## src/rtl/stack_pointer_unit_if.sv

```systemverilog
// Stack pointer control/status bundle between the CPU control logic and the
// stack pointer unit. The controller drives strobes and the data bus; the
// unit returns the pointer, the selected byte and its status flags.
interface stack_pointer_unit_if #(
  parameter int ADDR_WIDTH = 16,
  parameter int DATA_WIDTH = 8
);
  logic                  sp_inc;
  logic                  sp_dec;
  logic                  sp_load_low;
  logic                  sp_load_high;
  logic                  flag_clear;
  logic                  sp_byte_sel;
  logic [DATA_WIDTH-1:0] bus_in;
  logic [ADDR_WIDTH-1:0] sp_out;
  logic [DATA_WIDTH-1:0] sp_byte_out;
  logic                  sp_full;
  logic                  sp_empty;
  logic                  sp_overflow;
  logic                  sp_underflow;

  modport master (
    output sp_inc, sp_dec, sp_load_low, sp_load_high, flag_clear,
           sp_byte_sel, bus_in,
    input  sp_out, sp_byte_out, sp_full, sp_empty, sp_overflow, sp_underflow
  );

  modport slave (
    input  sp_inc, sp_dec, sp_load_low, sp_load_high, flag_clear,
           sp_byte_sel, bus_in,
    output sp_out, sp_byte_out, sp_full, sp_empty, sp_overflow, sp_underflow
  );
endinterface

```

## src/rtl/stack_pointer_unit.sv

```systemverilog
// Full-descending hardware stack pointer for the SAP-2.0 CPU.
// PUSH decrements then writes at the new SP, POP reads at SP then increments.
// A 16-bit pointer is loaded from the 8-bit bus in two steps: the low byte
// is staged first, and the high-byte strobe commits both bytes at once.
// Bounds are checked only by equality with STACK_LIMIT (full) and STACK_TOP
// (empty); pointers outside that window wrap silently on inc/dec.
module stack_pointer_unit #(
  parameter int                    ADDR_WIDTH  = 16,
  parameter int                    DATA_WIDTH  = 8,
  parameter logic [ADDR_WIDTH-1:0] STACK_TOP   = 16'h0200,
  parameter logic [ADDR_WIDTH-1:0] STACK_LIMIT = 16'h0100
) (
  input  logic                 clk,
  input  logic                 reset_n,
  stack_pointer_unit_if.slave  bus
);

  logic [ADDR_WIDTH-1:0] sp;
  logic [ADDR_WIDTH-1:0] sp_next;
  logic [DATA_WIDTH-1:0] stage_lo;
  logic [DATA_WIDTH-1:0] stage_lo_next;
  logic                  stage_valid;
  logic                  stage_valid_next;
  logic                  overflow;
  logic                  overflow_next;
  logic                  underflow;
  logic                  underflow_next;
  logic                  full;
  logic                  empty;

  assign full  = (sp == STACK_LIMIT);
  assign empty = (sp == STACK_TOP);

  // Next-state selection: load_high beats load_low beats inc/dec, and a
  // fault raised this cycle overrides a simultaneous flag_clear.
  always_comb begin
    sp_next          = sp;
    stage_lo_next    = stage_lo;
    stage_valid_next = stage_valid;
    overflow_next    = bus.flag_clear ? 1'b0 : overflow;
    underflow_next   = bus.flag_clear ? 1'b0 : underflow;

    if (bus.sp_load_high) begin
      sp_next          = {bus.bus_in, (stage_valid ? stage_lo : sp[DATA_WIDTH-1:0])};
      stage_valid_next = 1'b0;
    end else if (bus.sp_load_low) begin
      stage_lo_next    = bus.bus_in;
      stage_valid_next = 1'b1;
    end else if (bus.sp_inc && !bus.sp_dec) begin
      if (empty) begin
        underflow_next = 1'b1;
      end else begin
        sp_next = sp + ADDR_WIDTH'(1);
      end
    end else if (bus.sp_dec && !bus.sp_inc) begin
      if (full) begin
        overflow_next = 1'b1;
      end else begin
        sp_next = sp - ADDR_WIDTH'(1);
      end
    end
  end

  // State registers; reset drops any staged low byte and returns to empty.
  always_ff @(posedge clk or negedge reset_n) begin
    if (!reset_n) begin
      sp          <= STACK_TOP;
      stage_lo    <= '0;
      stage_valid <= 1'b0;
      overflow    <= 1'b0;
      underflow   <= 1'b0;
    end else begin
      sp          <= sp_next;
      stage_lo    <= stage_lo_next;
      stage_valid <= stage_valid_next;
      overflow    <= overflow_next;
      underflow   <= underflow_next;
    end
  end

  // Status and byte-select outputs are combinational views of the state.
  always_comb begin
    bus.sp_out       = sp;
    bus.sp_byte_out  = bus.sp_byte_sel ? sp[ADDR_WIDTH-1 -: DATA_WIDTH] : sp[DATA_WIDTH-1:0];
    bus.sp_full      = full;
    bus.sp_empty     = empty;
    bus.sp_overflow  = overflow;
    bus.sp_underflow = underflow;
  end

endmodule
```

## src/flat_wrapper.sv

```systemverilog
// flat-port wrapper written by rule: the top's interface ports become plain ports
module stack_pointer_unit_flat 
#(
  parameter int                    ADDR_WIDTH  = 16,
  parameter int                    DATA_WIDTH  = 8,
  parameter logic [ADDR_WIDTH-1:0] STACK_TOP   = 16'h0200,
  parameter logic [ADDR_WIDTH-1:0] STACK_LIMIT = 16'h0100
)
  (clk, reset_n, bus_sp_inc, bus_sp_dec, bus_sp_load_low, bus_sp_load_high, bus_flag_clear, bus_sp_byte_sel, bus_bus_in, bus_sp_out, bus_sp_byte_out, bus_sp_full, bus_sp_empty, bus_sp_overflow, bus_sp_underflow);
  stack_pointer_unit_if #(.ADDR_WIDTH(ADDR_WIDTH), .DATA_WIDTH(DATA_WIDTH)) bus_i ();
  input  logic clk;
  input  logic reset_n;
  input wire logic [$bits(bus_i.sp_inc)-1:0] bus_sp_inc;
  input wire logic [$bits(bus_i.sp_dec)-1:0] bus_sp_dec;
  input wire logic [$bits(bus_i.sp_load_low)-1:0] bus_sp_load_low;
  input wire logic [$bits(bus_i.sp_load_high)-1:0] bus_sp_load_high;
  input wire logic [$bits(bus_i.flag_clear)-1:0] bus_flag_clear;
  input wire logic [$bits(bus_i.sp_byte_sel)-1:0] bus_sp_byte_sel;
  input wire logic [$bits(bus_i.bus_in)-1:0] bus_bus_in;
  output wire logic [$bits(bus_i.sp_out)-1:0] bus_sp_out;
  output wire logic [$bits(bus_i.sp_byte_out)-1:0] bus_sp_byte_out;
  output wire logic [$bits(bus_i.sp_full)-1:0] bus_sp_full;
  output wire logic [$bits(bus_i.sp_empty)-1:0] bus_sp_empty;
  output wire logic [$bits(bus_i.sp_overflow)-1:0] bus_sp_overflow;
  output wire logic [$bits(bus_i.sp_underflow)-1:0] bus_sp_underflow;
  assign bus_i.sp_inc = bus_sp_inc;
  assign bus_i.sp_dec = bus_sp_dec;
  assign bus_i.sp_load_low = bus_sp_load_low;
  assign bus_i.sp_load_high = bus_sp_load_high;
  assign bus_i.flag_clear = bus_flag_clear;
  assign bus_i.sp_byte_sel = bus_sp_byte_sel;
  assign bus_i.bus_in = bus_bus_in;
  assign bus_sp_out = bus_i.sp_out;
  assign bus_sp_byte_out = bus_i.sp_byte_out;
  assign bus_sp_full = bus_i.sp_full;
  assign bus_sp_empty = bus_i.sp_empty;
  assign bus_sp_overflow = bus_i.sp_overflow;
  assign bus_sp_underflow = bus_i.sp_underflow;
  stack_pointer_unit #(.ADDR_WIDTH(ADDR_WIDTH), .DATA_WIDTH(DATA_WIDTH), .STACK_TOP(STACK_TOP), .STACK_LIMIT(STACK_LIMIT)) u_core (.clk(clk), .reset_n(reset_n), .bus(bus_i));
endmodule
```

## config.mk

```make
export PLATFORM = asap7
export DESIGN_NAME = stack_pointer_unit_flat
export DESIGN_NICKNAME = d
export VERILOG_FILES = /design/src/rtl/stack_pointer_unit_if.sv /design/src/rtl/stack_pointer_unit.sv /design/src/flat_wrapper.sv
export SDC_FILE = /design/constraint.sdc
export NUM_CORES = 1
export LEC_CHECK = 0
export BUFFER_PORTS_ARGS = -buffer_cell BUFx2_ASAP7_75t_R
export CAP_MARGIN = 10
export CORE_MARGIN = 2
export CORE_UTILIZATION = 58
export CORNER = TC
export DETAILED_ROUTE_END_ITERATION = 7
export GPL_ROUTABILITY_DRIVEN = 0
export PLACE_DENSITY_LB_ADDON = 0.1
export RECOVER_POWER = 100
export SYNTH_ARGS = -nofsm -noshare
export SYNTH_HDL_FRONTEND = slang
export SYNTH_SLANG_ARGS = --single-unit
```

## constraint.sdc

```tcl
# times in ps, capacitances in fF
create_clock -name clk -period 505 [get_ports clk]
set_input_delay 101 -clock clk [delete_from_list [all_inputs] [get_ports clk]]
set_output_delay 101 -clock clk [all_outputs]
set_load 0.5 [all_outputs]
```

## asap7_excerpts/config.mk

```make
# Some lines of asap7/config.mk
# A value set with ?= is a default, which the design's own settings replace.
export DONT_USE_CELLS          = *x1p*_ASAP7* *xp*_ASAP7*
export DONT_USE_CELLS          += SDF* ICG*
export IO_PLACER_H             ?= M4
export IO_PLACER_V             ?= M5
export MIN_ROUTING_LAYER       ?= M2
export MIN_CLK_ROUTING_LAYER   ?= M4
export MAX_ROUTING_LAYER       ?= M7
```

## asap7_excerpts/tech.lef

```lef
# Some lines of asap7/lef/asap7_tech_1x_201209.lef
LAYER M2
  TYPE ROUTING ;
  DIRECTION HORIZONTAL ;
  WIDTH 0.018 ;
  PITCH 0.045 0.036 ;
END M2
LAYER M3
  TYPE ROUTING ;
  DIRECTION VERTICAL ;
  PITCH 0.036 ;
  WIDTH 0.018 ;
END M3
LAYER M4
  TYPE ROUTING ;
  DIRECTION HORIZONTAL ;
  PITCH 0.048 ;
  WIDTH 0.024 ;
END M4
LAYER M5
  TYPE ROUTING ;
  DIRECTION VERTICAL ;
  PITCH 0.048 ;
  WIDTH 0.024 ;
END M5
LAYER M6
  TYPE ROUTING ;
  DIRECTION HORIZONTAL ;
  PITCH 0.064 ;
  WIDTH 0.032 ;
END M6
LAYER M7
  TYPE ROUTING ;
  DIRECTION VERTICAL ;
  PITCH 0.064 ;
  WIDTH 0.032 ;
  TYPE ROUTING ;
  DIRECTION VERTICAL ;
END M7
# Some lines of asap7/lef/asap7sc7p5t_28_R_1x_220121a.lef
SITE asap7sc7p5t
  CLASS CORE ;
  SIZE 0.054 BY 0.270 ;
END asap7sc7p5t
```

## asap7_excerpts/setRC.tcl

```tcl
# Some lines of asap7/setRC.tcl
# Resistance in kohm and capacitance in fF, per um of wire. Final timing uses extracted values instead.
set_layer_rc -layer M2 -resistance 4.62311E-02 -capacitance 1.84542E-01
set_layer_rc -layer M3 -resistance 3.63251E-02 -capacitance 1.53955E-01
set_layer_rc -layer M4 -resistance 2.03083E-02 -capacitance 1.89434E-01
set_layer_rc -layer M5 -resistance 1.93005E-02 -capacitance 1.71593E-01
set_layer_rc -layer M6 -resistance 1.18619E-02 -capacitance 1.76146E-01
set_layer_rc -layer M7 -resistance 1.25311E-02 -capacitance 1.47030E-01
set_wire_rc -signal -resistance 3.23151E-02 -capacitance 1.73323E-01
set_wire_rc -clock -resistance 5.13971E-02 -capacitance 1.44549E-01
```

## asap7_excerpts/cells.lib

```liberty
/* Parts of the Liberty data used for synthesis and timing (excerpt, values as in the source).
   Cells: for some kinds of gate, the type with the most total area after synthesis (run 1). Some
   cells of the worst setup path after layout (run 1) are included. Some of that path's arcs have
   their delay table, in full. All files have the units and conditions of the first. Everything else
   is left out. */
/* asap7/lib/NLDM/asap7sc7p5t_INVBUF_RVT_TT_nldm_220122.lib.gz */
library (asap7sc7p5t_INVBUF_RVT_TT_nldm_211120) {
  delay_model : table_lookup;
  capacitive_load_unit (1,ff);
  leakage_power_unit : "1pW";
  time_unit : "1ps";
  voltage_unit : "1V";
  nom_temperature : 25;
  nom_voltage : 0.7;
  operating_conditions (PVT_0P7V_25C) {
    process : 1;
    temperature : 25;
    voltage : 0.7;
  }
  lu_table_template (delay_template_7x7_x1) {
    variable_1 : input_net_transition;
    variable_2 : total_output_net_capacitance;
  }
  cell (INVx2_ASAP7_75t_R) {
    area : 0.05832;
    pin (Y) {
      direction : output;
      function : "!A";
      max_capacitance : 92.16;
      timing () {
        related_pin : "A";
        timing_sense : negative_unate;
        timing_type : combinational;
        cell_rise (delay_template_7x7_x1) {
          index_1 ("5, 10, 20, 40, 80, 160, 320");
          index_2 ("1.44, 2.88, 5.76, 11.52, 23.04, 46.08, 92.16");
          values ( \
            "6.49347, 9.41474, 15.2047, 26.5584, 49.3146, 94.8683, 185.85", \
            "8.27935, 11.1874, 16.9408, 28.3718, 51.0889, 96.5722, 187.521", \
            "11.0707, 14.8192, 20.7805, 32.1129, 54.7735, 100.292, 191.147", \
            "14.8689, 20.0835, 27.8112, 39.6002, 62.1793, 107.58, 198.812", \
            "20.0249, 27.2426, 38.1003, 53.869, 77.4781, 122.866, 213.88", \
            "27.0267, 36.9854, 52.263, 74.0819, 105.708, 153.744, 243.782", \
            "36.7686, 50.5268, 71.2707, 101.886, 145.512, 209.626, 305.512" \
          );
        }
      }
    }
    pin (A) {
      direction : input;
      capacitance : 1.19281;
    }
  }
}
/* asap7/lib/NLDM/asap7sc7p5t_OA_RVT_TT_nldm_211120.lib.gz */
library (asap7sc7p5t_OA_RVT_TT_nldm_211120) {
  cell (OA21x2_ASAP7_75t_R) {
    area : 0.10206;
    leakage_power () {
      value : 177.822;
    }
    pin (Y) {
      direction : output;
      function : "(A1 * B) + (A2 * B)";
      max_capacitance : 92.16;
    }
    pin (A1) {
      direction : input;
      capacitance : 0.554684;
    }
    pin (A2) {
      direction : input;
      capacitance : 0.584891;
    }
    pin (B) {
      direction : input;
      capacitance : 0.572654;
    }
  }
}
/* asap7/lib/NLDM/asap7sc7p5t_SEQ_RVT_TT_nldm_220123.lib */
library (asap7sc7p5t_SEQ_RVT_TT_nldm_220123) {
  cell (DFFASRHQNx1_ASAP7_75t_R) {
    area : 0.37908;
    leakage_power () {
      value : 288.555;
    }
    pin (QN) {
      direction : output;
      function : "IQN";
      max_capacitance : 46.08;
    }
    pin (CLK) {
      direction : input;
      capacitance : 0.462899;
    }
    pin (D) {
      direction : input;
      capacitance : 0.561679;
    }
    pin (RESETN) {
      direction : input;
      capacitance : 0.73979;
    }
    pin (SETN) {
      direction : input;
      capacitance : 1.07945;
    }
    ff (IQN,IQNN) {
      clear : "!SETN";
      clocked_on : "CLK";
      next_state : "!D";
      preset : "!RESETN";
    }
  }
}
/* asap7/lib/NLDM/asap7sc7p5t_SIMPLE_RVT_TT_nldm_211120.lib.gz */
library (asap7sc7p5t_SIMPLE_RVT_TT_nldm_211120) {
  lu_table_template (delay_template_7x7_x1) {
    variable_1 : input_net_transition;
    variable_2 : total_output_net_capacitance;
  }
  cell (AND4x1_ASAP7_75t_R) {
    area : 0.10206;
    pin (Y) {
      direction : output;
      function : "(A * B * C * D)";
      max_capacitance : 46.08;
      timing () {
        related_pin : "A";
        timing_sense : positive_unate;
        timing_type : combinational;
        cell_rise (delay_template_7x7_x1) {
          index_1 ("5, 10, 20, 40, 80, 160, 320");
          index_2 ("0.72, 1.44, 2.88, 5.76, 11.52, 23.04, 46.08");
          values ( \
            "26.4162, 30.5538, 37.5555, 49.8117, 72.9478, 118.481, 209.32", \
            "27.5484, 31.7214, 38.6715, 50.9295, 74.0567, 119.622, 210.427", \
            "30.1695, 34.3027, 41.2806, 53.5437, 76.6847, 122.23, 213.064", \
            "35.3455, 39.5415, 46.5247, 58.8428, 82.0134, 127.564, 218.403", \
            "42.5399, 46.7576, 53.8977, 66.5194, 89.9489, 135.52, 226.378", \
            "53.2209, 57.5079, 64.6794, 77.1649, 100.572, 146.763, 237.737", \
            "67.9885, 72.8673, 80.2046, 92.7084, 116.077, 162.231, 253.796" \
          );
        }
      }
    }
    pin (A) {
      direction : input;
      capacitance : 0.59462;
    }
    pin (B) {
      direction : input;
      capacitance : 0.552521;
    }
    pin (C) {
      direction : input;
      capacitance : 0.549304;
    }
    pin (D) {
      direction : input;
      capacitance : 0.567779;
    }
  }
  cell (XNOR2x2_ASAP7_75t_R) {
    area : 0.16038;
    leakage_power () {
      value : 236.537;
    }
    pin (Y) {
      direction : output;
      function : "(A * B) + (!A * !B)";
      max_capacitance : 92.16;
    }
    pin (A) {
      direction : input;
      capacitance : 0.972655;
    }
    pin (B) {
      direction : input;
      capacitance : 0.940348;
    }
  }
}
```

Word level (Yosys, flattened, before mapping)
Cells that the tools add are included.
Storage, ports and cells
  logic and storage cells: 45
  bits of input ports: 16
  bits in registers: 27
  output and inout port bits: 28
Cells by class
  equality and inequality tests: 6
  $add $sub $neg: 2
  bitwise operators: 1
  reduce and logical (&&, ||, !) cells: 9
  mux-type cells: 21
Operators with widths (number)
  $mux W16: 6
  $add A16 B1 Y16 const B: 1
  $eq A16 B10 Y1 const B: 1
  $eq A16 B9 Y1 const B: 1
  $mux W8: 2
  $sub A16 B1 Y16 const B: 1
  $mux W1: 13
  $reduce_and A5 Y1: 1
  $ne A2 B1 Y1 const B: 2
  $reduce_and A4 Y1: 1
  $ne A3 B2 Y1 const B: 1
  $ne A3 B3 Y1 const B: 1
  $reduce_bool A3 Y1: 1
  $logic_and A1 B1 Y1: 2
  $logic_not A1 Y1: 2
  $reduce_and A2 Y1: 1
  $reduce_bool A2 Y1: 1
  $not A1 Y1: 1

Depth between registers and ports, before layout
Gate-level depths: netlist (run 1).
  depth in word-level cells: 6
  depth in mapped cells: 12

Worst setup path before layout (run 1)
No wires, ideal clock.
  path kind: input -> register
  start point: in bus_sp_dec
  end point: reg u_core.sp[10], in the netlist u_core.bus.sp_out[10]
  stages on the path: 12
  path buffers: 1
  data required time: 486.2 ps
  setup slack: 49.1 ps
  arrival: 437.1 ps
  cell sequence: INVx1 NAND2x1 INVx2 BUFx3 FAx1 INVx1 OR5x1 AOI22x1 AO22x1 XNOR2x2 AND4x1 OR3x1
On the way
  longest elaborated chain between the ends: 5
  elaborated cells between the ends (all ways): 10
  classes of those cells: eq/ne: 2; mux: 3; reduce/logical: 5
Ends and longest elaborated chain
  start: declaration: line flat_wrapper.sv:14  | input wire logic [$bits(bus_i.sp_dec)-1:0] bus_sp_dec;
  $logic_not A1 Y1: line stack_pointer_unit.sv:49  | end else if (bus.sp_inc && !bus.sp_dec) begin
  $logic_and A1 B1 Y1: line stack_pointer_unit.sv:49
  $mux W16: line stack_pointer_unit.sv:49
  $mux W16: line stack_pointer_unit.sv:46  | end else if (bus.sp_load_low) begin
  $mux W16: line stack_pointer_unit.sv:43  | if (bus.sp_load_high) begin
  end signal: assignment: line stack_pointer_unit.sv:73  | sp <= sp_next;
  end: declaration: line stack_pointer_unit.sv:18  | logic [ADDR_WIDTH-1:0] sp;
Several ways; a longest one is shown, not always the timed one. The select of a mux whose other input is x is not followed.
A chain may end at the register's enable or synchronous reset.

Final worst setup path (run 1)
  start point: reg u_core.sp[0], in the netlist u_core.bus.sp_out[0]
  end point: reg u_core.sp[0], in the netlist u_core.bus.sp_out[0]
On the way
  longest elaborated chain between the ends: 6
  elaborated cells between the ends (all ways): 13
  classes of those cells: add/sub: 2; eq/ne: 4; mux: 6; reduce/logical: 1
Ends and longest elaborated chain
  $sub A16 B1 Y16: line stack_pointer_unit.sv:59  | sp_next = sp - ADDR_WIDTH'(1);
  $mux W16: line stack_pointer_unit.sv:56  | if (full) begin
  $mux W16: line stack_pointer_unit.sv:55  | end else if (bus.sp_dec && !bus.sp_inc) begin
  $mux W16: line stack_pointer_unit.sv:49
  $mux W16: line stack_pointer_unit.sv:46
  $mux W16: line stack_pointer_unit.sv:43
Several ways; a longest one is shown, not always the timed one. The select of a mux whose other input is x is not followed.

Use of the excerpt's cells after synthesis (run 1)
Cells by type
  DFFASRHQNx1: number 27, area 10.235 µm²
  OA21x2: number 23, area 2.347 µm²
  XNOR2x2: number 13, area 2.085 µm²
  AND4x1: number 7, area 0.714 µm²
  INVx2: number 3, area 0.175 µm²
  types not in the excerpt (38): number 198, area 19.464 µm²
  total: number 271, area 35.021 µm²

Slew, load and delay along the final worst setup path (run 1)
Extracted parasitics: loads include the wires, and delays are computed at the effective capacitance, not at the whole load.
Start of the path
  path kind: register -> register
  launch clock arrival: 54.3 ps
Arc by arc
  DFFASRHQNx1: pins CLK->QN, edge in and out rise->rise, input wire delay 0.0 ps, input transition 52.9 ps, fanout 11, load capacitance 9.82 fF, arc delay 108.8 ps
  AND4x1: pins A->Y, edge in and out rise->rise, input wire delay 0.5 ps, input transition 101.9 ps, fanout 3, load capacitance 3.40 fF, arc delay 58.9 ps
  AND5x1: pins B->Y, edge in and out rise->rise, input wire delay 0.5 ps, input transition 39.8 ps, fanout 3, load capacitance 3.59 fF, arc delay 55.9 ps
  NOR2x2: pins A->Y, edge in and out rise->fall, input wire delay 0.5 ps, input transition 41.6 ps, fanout 2, load capacitance 2.11 fF, arc delay 20.1 ps
  OR3x1: pins B->Y, edge in and out fall->fall, input wire delay 0.1 ps, input transition 19.7 ps, fanout 14, load capacitance 12.39 fF, arc delay 71.3 ps
  AO22x1: pins B1->Y, edge in and out fall->fall, input wire delay 1.5 ps, input transition 95.3 ps, fanout 1, load capacitance 0.70 fF, arc delay 47.4 ps
  AO222x2: pins C1->Y, edge in and out fall->fall, input wire delay 0.1 ps, input transition 13.3 ps, fanout 1, load capacitance 1.22 fF, arc delay 41.0 ps
  INVx2: pins A->Y, edge in and out fall->rise, input wire delay 0.0 ps, input transition 15.8 ps, fanout 1, load capacitance 0.60 fF, arc delay 7.9 ps
At the end point
  arrival: 468.9 ps
  data required time: 550.8 ps
  setup slack: 81.9 ps

==> flow_summary.yaml, run 1 <==
status:
  outcome: "finished, final reports clean"
placement:
  dp_hpwl_um: 645
  placed_cell_area_sq_um: 39.3
  portBuffers: 43
  dp_cells: 379
setup_path:
  crit_fanout: 14
  worstSetupEndpointType: "register"
  worstPathRequired_ps: 551
  cp-start-kind: "register"
  crit_type: "register to register"
  r2r-end: "u_core.bus.sp_out[0]"
  reg2regPathDepth: 7
  rr_startpoint: "u_core.bus.sp_out[0]"
  arrival_ps: 469
  r2r_setup_slack_ps: 82
final_layout:
  diodes: 0
  layout.cells.non_filler: 383
  fin_nets: 345
  drive_gt1_share_pct: 35.2
  area_delta_synth_final_pct: 12.4
  fin_area_sq_um: 39.4
clocking:
  clk_latency_ps: 55
  clockRootBuffer: "BUFx2"
  cts.sinks: 27
  cts_tree: "done"
  numCtsBuffers: 3
  cts_buffer_depth: 2
  post_cts_resized: 0
  cts-htree-levels: 1
  post-cts-setup-buffer-count: 0
  cts.hold.buffers_added: 0
  path_clk_slew_ps: 53
timing:
  rsz0062_at_grt: "no"
  finalCriticalPeriod_ps: 423
  slew_headroom_pct: 60.0
  skew_ps: 6.42
  slew_viol_final: 0
  worstMarginPinSlew_ps: 128
  finalSetupViolations: 0
  finalCritPeriodShare_pct: 83.8
  setup_tns_ps: 0
  worst_hold_slack_ps: 51.6
  hold_violations: 0
  fmax_ghz: 2.36
die:
  start_util_pct: 60.4
  pin_count: 44
  die_h_um: 11.8
  die_w_um: 11.8
  row_count: 28
  dieArea_sq_um: 139
  coreArea_sq_um: 58.0
pwr:
  clkPwrFrac_pct: 10.9
  switchingPower_mw: 0.118
  p_seq_share_pct: 37.7
  power.density_nw_per_um2: 6850
  p_comb_share_pct: 51.4
  p_leak_nw: 25.9
  ir_drop_mv: 1.96
  finalPower_mw: 0.270
  switching_share_pct: 43.6
  internal_power_mw: 0.152
routing:
  num_vias: 2832
  viasPerCell: 7.39
  ant_nets: 0
  drc: 0
  routed_wl_um: 842
  drt_iter0_markers: 81
  wl_per_cell_um: 2.20
  dr.pass1.iters: 4
job:
  maxCapViolCount: 0
synth:
  yosys-top-cells-area: "DFFASRHQNx1, OA21x2, XNOR2x2"
  synthFlopType: "DFFASRHQNx1"
  synth_seq_cells: 27
  yosysTopAreaCellShare_pct: 29.2
  synth_area_sq_um: 35.0
  syn_inst: 271
  yosys.area.top_type: "DFFASRHQNx1"
  synth-async-reset-ratio_pct: 100
  syn_area_per_cell_sq_um: 0.129
  ys_warn_count: 1
  synth-seq-area-share_pct: 29.2
  synthDistinctLibCells: 43
worst_hold_path:
  hp-class: "input pin to async pin"
grt:
  grt_start_max_net_pins: 28
  first_global_vias: 2427
  grt_overflow: 0
  grt_pass1_wl_um: 1300
  groute.usage.overall_pct: 7.25
## cells by family (layout without fill, tap and decap cells)
logic type | Yosys count | in the layout | share of synthesized area (%)
xor+xnor | 13 | 13 | 5.95
buf+inv | 52 | 82 | 9.83
simple gates | 98 | 98 | 28.3
other cells | 1 | 27 | 0.125
flops | 27 | 27 | 29.2
fa+ha+maj | 1 | 1 | 0.583
compound gates | 79 | 79 | 26.0
## placed cells by master, fill, tap and decap left out, types with 2 or more instances in the layout
master / instances
NAND2x1: 22
OR5x1: 3
AND2x2: 11
OA22x2: 2
AND4x1: 8
OAI22x1: 3
AND5x1: 5
DFFASRHQNx1: 27
BUFx3: 3
OA211x2: 3
TIEHIx1: 27
AOI22x1: 5
AO32x1: 2
OR3x1: 12
NOR2x1: 15
AOI21x1: 5
OAI21x1: 8
AO21x1: 14
AND3x1: 7
INVx1: 28
BUFx2: 49
NOR3x1: 4
OR4x2: 2
XNOR2x2: 13
OR4x1: 4
OA21x2: 23
AO22x1: 9
## metrics by stage
step | utilization, % | setup WS (ps)
2_1_floorplan | - | 49.1
3_3_place_gp | 67.8 | 65.8
3_5_place_dp | 67.8 | 60.1
4_1_cts | 68.4 | 106
5_1_grt | 67.9 | 78.4
6_report | 67.9 | 81.9
## state kept, by name, indices dropped and copies added (netlist names)
signal / count
u_core.bus.sp_out: 16
u_core.stage_lo: 8
u_core.bus.sp_overflow: 1
u_core.bus.sp_underflow: 1
u_core.stage_valid: 1
## cell usage after synthesis (8+ instances only)
cell / count
AND2x2: 11
INVx1: 26
OA21x2: 23
XNOR2x2: 13
OAI21x1: 8
BUFx2: 12
AO22x1: 9
DFFASRHQNx1: 27
NOR2x1: 15
NAND2x1: 22
OR3x1: 11
AO21x1: 13
## metal layers
metal / share of wire, % / wire length, um / track usage [%] / vias up
M4: 13 / 109 / 2.12 / 20
M5: 2.6 / 22 / 1.55 / 0
M2: 39 / 330 / 18.4 / 1532
M7: 0 / 0 / 0 / -
M1: - / - / - / 1038
M6: 0 / 0 / 0 / 0
M3: 45 / 379 / 13.2 / 242
## worst max-delay path, stage by stage, from the launching register on
cell and delay (ps):
DFFASRHQNx1 109, AND4x1 59, AND5x1 56, NOR2x2 20, OR3x1 71, AO22x1 47
AO222x2 41, INVx2 8
## power groups by stage
stage	Combinational [mW]	Clock, mW	Sequential, mW
finish	0.139	0.0293	0.102
detailed placement	0.140	0	0.103
global placement	0.139	0	0.103
floorplan	0.137	0	0.0820
CTS	0.140	0.0299	0.101
global route	0.146	0.0309	0.103
## how the worst max path moves through the flow
stage                         startpoint               endpoint  slack (ps)  cells past startpoint
floorplan                     bus_sp_dec  u_core.bus.sp_out[10]          49                     12
global placement              bus_sp_dec  u_core.bus.sp_out[10]          66                     12
detailed placement            bus_sp_dec  u_core.bus.sp_out[10]          60                     12
CTS                 u_core.bus.sp_out[0]           bus_sp_empty         106                      4
global route        u_core.bus.sp_out[0]   u_core.bus.sp_out[3]          78                      6
finish              u_core.bus.sp_out[0]   u_core.bus.sp_out[0]          82                      7
## cell type report
cell class | instances | area, sq um
Tie cell | 27 | 1.18
Clock inverter | 1 | 0.117
Inverter | 29 | 1.28
Fill cell | 357 | 18.6
Timing Repair Buffer | 49 | 3.62
Sequential cell | 27 | 10.2
Tap cell | 56 | 1.63
Multi-Input combinational cell | 191 | 21.1
Clock buffer | 3 | 0.219
Power figures use the tool's default switching activity.
==> inputs of run 2 (changes only) <==
--- a/config.mk
+++ b/config.mk
@@ -5,10 +5,11 @@
 export SDC_FILE = /design/constraint.sdc
 export NUM_CORES = 1
 export LEC_CHECK = 0
+export ABC_AREA = 1
 export BUFFER_PORTS_ARGS = -buffer_cell BUFx2_ASAP7_75t_R
 export CAP_MARGIN = 10
 export CORE_MARGIN = 2
-export CORE_UTILIZATION = 58
+export CORE_UTILIZATION = 59
 export CORNER = TC
 export DETAILED_ROUTE_END_ITERATION = 7
 export GPL_ROUTABILITY_DRIVEN = 0
==> constraint.sdc (replaced) <==
# times in ps, capacitances in fF
create_clock -name clk -period 440 [get_ports clk]
set_input_delay 88 -clock clk [delete_from_list [all_inputs] [get_ports clk]]
set_output_delay 88 -clock clk [all_outputs]
set_load 0.5 [all_outputs]
==> flow_summary.yaml, run 2 <==
synth:
  ys_top_cells_by_count: "NAND2x1, NOR2x1, OAI21x1, INVx1"
  synth_seq_cells: 27
  yosysTopAreaCellShare_pct: 23.1
  synth_simple_gate_area_share_pct: 34.0
  synth_compound_area_share_pct: 23.9
  synth-seq-area-share_pct: 23.1
  synthDistinctLibCells: 29
  synthFlopType: "DFFASRHQNx1"
  syn_inst: 361
  synth-async-reset-ratio_pct: 100
  synth_area_sq_um: 44.4
  yosys-top-cells-area: "DFFASRHQNx1, OAI21x1, NAND2x1"
  synth_xor_area_share_pct: 7.59
  synth_comb_area_leader: "simple AND/OR/NAND/NOR gates"
  yosys.area.top_type: "DFFASRHQNx1"
  syn_area_per_cell_sq_um: 0.123
  yosys.area_share.adder_pct: 0.460
  ys_warn_count: 1
final_layout:
  nFillCells: 425
  finalCoreUtilization_pct: 67.5
  area_delta_synth_final_pct: 9.30
  final_cell_mix: "NOR2x1, NAND2x1, BUFx2"
  drive_gt1_share_pct: 26.8
  fin_nets: 439
  diodes: 0
  largest_reg_flops: 16
setup_path:
  worst_path_max_delay_cell: "DFFASRHQNx1"
  cp-start-kind: "register"
  crit_fanout: 9
  crit_type: "register to register"
  path_common_cell: "NAND2x2"
  slowest_delay_ps: 102
  worstPathRequired_ps: 475
  arrival_ps: 421
  worstSetupEndpointType: "register"
  cp_cell_sequence: "NAND2x2 > NOR2x1 > AND3x1 > NAND2x2 > AOI21x1 > AOI21x1 > INVx1 > NOR2x1 > OAI21x1 > NAND2x2"
routing:
  drt_iter0_markers: 66
  wirelength_m2_um: 364
  wl_m4_um: 108
  num_vias: 3287
  drc: 0
  dr.max_layer_used: "M5"
  viasPerCell: 6.81
  dr_wl_m3_um: 499
  routed_wl_um: 1010
  dr.pass1.iters: 4
  ant_nets: 0
  wl_per_cell_um: 2.08
timing:
  finalCritPeriodShare_pct: 87.7
  finalSetupViolations: 0
  hold_violations: 0
  worstMarginPinSlew_ps: 129
  finalCriticalPeriod_ps: 386
  rsz0062_at_grt: "no"
  skew_ps: 7.14
  slew_headroom_pct: 59.5
  slew_viol_final: 0
  setup_tns_ps: 0
  fmax_ghz: 2.59
grt:
  groute.usage.overall_pct: 7.44
  grt_overflow: 0
  grt_pass1_wl_um: 1560
  grt_start_max_net_pins: 28
  first_global_vias: 3016
die:
  die_w_um: 12.7
  start_util_pct: 61.8
  die_h_um: 12.7
  pin_count: 44
  dieArea_sq_um: 161
  row_count: 31
  coreArea_sq_um: 71.9
clocking:
  post_cts_resized: 0
  cts.hold.buffers_added: 0
  clk_latency_ps: 54
  post-cts-setup-buffer-count: 0
  cts_buffer_depth: 2
  path_clk_slew_ps: 50
  cts_tree: "done"
  numCtsBuffers: 3
  cts.sinks: 27
  clockRootBuffer: "BUFx2"
  cts-htree-levels: 1
pwr:
  power.density_nw_per_um2: 8830
  ir_drop_mv: 2.37
  p_leak_nw: 30.6
  finalPower_mw: 0.429
worst_hold_path:
  hp-class: "input pin to async pin"
placement:
  portBuffers: 43
  dp_hpwl_um: 838
status:
  outcome: "finished, final reports clean"
job:
  maxCapViolCount: 0
[run 2: worst paths after layout]
kind,start,end,slack (ps),cells past startpoint
setup / recovery,u_core.bus.sp_out[2],u_core.bus.sp_out[15],54,10
hold / removal,reset_n,u_core.bus.sp_out[13],48,1
setup reg to reg,u_core.bus.sp_out[2],u_core.bus.sp_out[15],54,10
hold reg to reg,u_core.bus.sp_underflow,u_core.bus.sp_underflow,67,2
max in group asynchronous,reset_n,u_core.bus.sp_out[9],330,1
min in group clk,bus_bus_in[4],u_core.stage_lo[4],49,2
[run 2: routing by layer]
layer  vias to the layer above  global-route usage [%]
M1                        1233                       -
M2                        1786                    16.6
M3                         231                    15.6
M4                          37                    2.02
M5                           0                    1.63
M6                           0                       0
M7                           -                       0
[run 2: stage by stage]
stage,setup slack (ps),instances,hold slack (ps),instance area [sq um]
floorplan,82.2,387,61.3,45.5
global placement,52.7,479,68.0,48.3
finish,54.2,483,47.7,48.5
detailed placement,47.3,479,68.6,48.3
global route,35.7,483,45.9,48.5
CTS,80.9,483,50.1,48.6
[run 2: area by class of cell]
class,instances,area (sq um),area share (%)
inverters,39,1.88,3.88
clock buffers,4,0.292,0.601
flip-flops and latches,27,10.2,21.1
well taps,62,1.81,3.73
repair buffers,51,3.86,7.97
multi-input cells,273,29.2,60.3
tie cells,27,1.18,2.43
[run 2: logic make-up after synthesis]
family	Yosys count
buf+inv	60
simple gates	153
other cells	1
compound gates	98
flops	27
fa+ha+maj	1
xor+xnor	21
[run 2: power breakdown]
part           internal, mW  switching [mW]
logic                 0.119           0.170
registers            0.0793          0.0283
clock network       0.00934          0.0226
[run 2: critical path: cells and delay by family, from the launching register on]
family	cells	cell delay [ps]
compound gates	3	70
buf+inv	1	64
flops	1	102
simple gates	6	127
==> inputs of run 3 (changes only) <==
--- a/config.mk
+++ b/config.mk
@@ -9,12 +9,13 @@
 export BUFFER_PORTS_ARGS = -buffer_cell BUFx2_ASAP7_75t_R
 export CAP_MARGIN = 10
 export CORE_MARGIN = 2
-export CORE_UTILIZATION = 59
+export CORE_UTILIZATION = 50
 export CORNER = TC
 export DETAILED_ROUTE_END_ITERATION = 7
 export GPL_ROUTABILITY_DRIVEN = 0
 export PLACE_DENSITY_LB_ADDON = 0.1
 export RECOVER_POWER = 100
+export SLEW_MARGIN = 10
 export SYNTH_ARGS = -nofsm -noshare
 export SYNTH_HDL_FRONTEND = slang
 export SYNTH_SLANG_ARGS = --single-unit
==> flow_summary.yaml, run 3 (synthesized netlist as in run 2, its figures left out) <==
status:
  outcome: "finished, final reports clean"
timing:
  slew_headroom_pct: 37.0
  setup_tns_ps: 0
  slew_viol_final: 0
  worstMarginPinSlew_ps: 202
  finalCriticalPeriod_ps: 389
  rsz0062_at_grt: "no"
  finalCritPeriodShare_pct: 88.4
  skew_ps: 5.27
  fmax_ghz: 2.57
  setup_ws_ps: 51.1
  hold_violations: 0
  finalSetupViolations: 0
routing:
  drt_iter0_markers: 45
  routed_wl_um: 1010
  dr.pass1.iters: 4
  wl_per_cell_um: 2.08
  ant_nets: 0
  viasPerCell: 6.60
  num_vias: 3213
  drc: 0
final_layout:
  area_delta_synth_final_pct: 9.36
  diodes: 0
  nFillCells: 514
  largest_reg_flops: 16
  fin_area_sq_um: 48.5
  multi_input_area_sq_um: 29.2
  regArea_sq_um: 10.2
  drive_gt1_share_pct: 26.5
  fin_nets: 437
  final_cell_mix: "NOR2x1, NAND2x1, BUFx2"
clocking:
  clk_latency_ps: 53
  cts.hold.buffers_added: 0
  path_clk_slew_ps: 47
  cts.sinks: 27
  clockRootBuffer: "BUFx2"
  numCtsBuffers: 3
  post_cts_resized: 0
  cts-htree-levels: 1
  cts_buffer_depth: 2
  cts_tree: "done"
  post-cts-setup-buffer-count: 0
grt:
  grt_pass1_wl_um: 1580
  grt_use_m3_pct: 13.5
  use_m4_pct: 1.58
  grt_overflow: 0
  first_global_vias: 2874
  busiest_layer: "M2"
  m2_usage_pct: 16.6
  grt_start_max_net_pins: 28
  groute.usage.overall_pct: 6.85
setup_path:
  r2r_setup_slack_ps: 51
  cp-start-kind: "register"
  crit_type: "register to register"
  worstPathRequired_ps: 477
  crit_fanout: 9
  arrival_ps: 425
  worstSetupEndpointType: "register"
worst_hold_path:
  hp-class: "input pin to async pin"
pwr:
  clkPwrFrac_pct: 7.4
  p_leak_nw: 30.5
  ir_drop_mv: 2.02
  p_comb_share_pct: 67.3
  switchingPower_mw: 0.220
  switching_share_pct: 51.5
  power.density_nw_per_um2: 8810
  internal_power_mw: 0.207
  p_seq_share_pct: 25.3
placement:
  dp_hpwl_um: 847
  dpl_worst_slack_ps: 51.8
  portBuffers: 43
  placed_cell_area_sq_um: 48.3
job:
  maxCapViolCount: 0
die:
  row_count: 34
  die_w_um: 13.4
  start_util_pct: 51.8
  coreArea_sq_um: 85.8
  die_h_um: 13.4
  dieArea_sq_um: 180
  pin_count: 44
-- run 3: final timing paths --
check | startpoint | end | cells after the start
worst min register to register | u_core.bus.sp_underflow | u_core.bus.sp_underflow | 2
max in group asynchronous | reset_n | u_core.bus.sp_out[9] | 1
min in group clk | bus_bus_in[7] | u_core.stage_lo[7] | 2
worst max register to register | u_core.bus.sp_out[1] | u_core.bus.sp_out[15] | 11
worst min-delay path | reset_n | u_core.bus.sp_out[14] | 1
worst max-delay path | u_core.bus.sp_out[1] | u_core.bus.sp_out[15] | 11
-- run 3: metrics by stage --
step                      util [%]  std cells  hold WS (ps)  total power, mW
after floorplan                  -        387          61.3            0.360
after global placement        56.4        483          67.6            0.399
after detailed placement      56.4        483          67.9            0.400
after CTS                     56.7        487          49.5            0.430
after global routing          56.6        487          45.2            0.446
final                         56.6        487          43.4            0.427
-- run 3: layout make-up --
cell class	instances	share of cell area [%]
Clock buffer	4	0.601
Timing Repair Buffer	49	7.66
Multi-Input combinational cell	273	60.3
Sequential cell	27	21.1
Tie cell	27	2.43
Tap cell	68	4.09
Inverter	39	3.88
-- run 3: power groups by stage --
stage               Sequential (mW)  Combinational [mW]  Clock (mW)
floorplan                    0.0961               0.264           0
global placement              0.112               0.288           0
detailed placement            0.111               0.288           0
CTS                           0.109               0.289      0.0320
global route                  0.110               0.302      0.0343
finish                        0.108               0.288      0.0316
-- run 3: metal layers --
layer,vias up,routed length [um]
M1,1229,-
M2,1765,396
M3,186,488
M4,33,95
M5,0,33
M6,0,0
M7,-,0
-- run 3: critical path, stage by stage, from the launching register on --
cell,delay (ps)
DFFASRHQNx1,101
NAND2x2,31
NOR2x1,17
AND3x1,29
NAND2x2,17
AOI21x1,12
AOI21x1,19
BUFx3,37
INVx1,49
NOR2x1,25
OAI21x1,20
NAND2x2,12
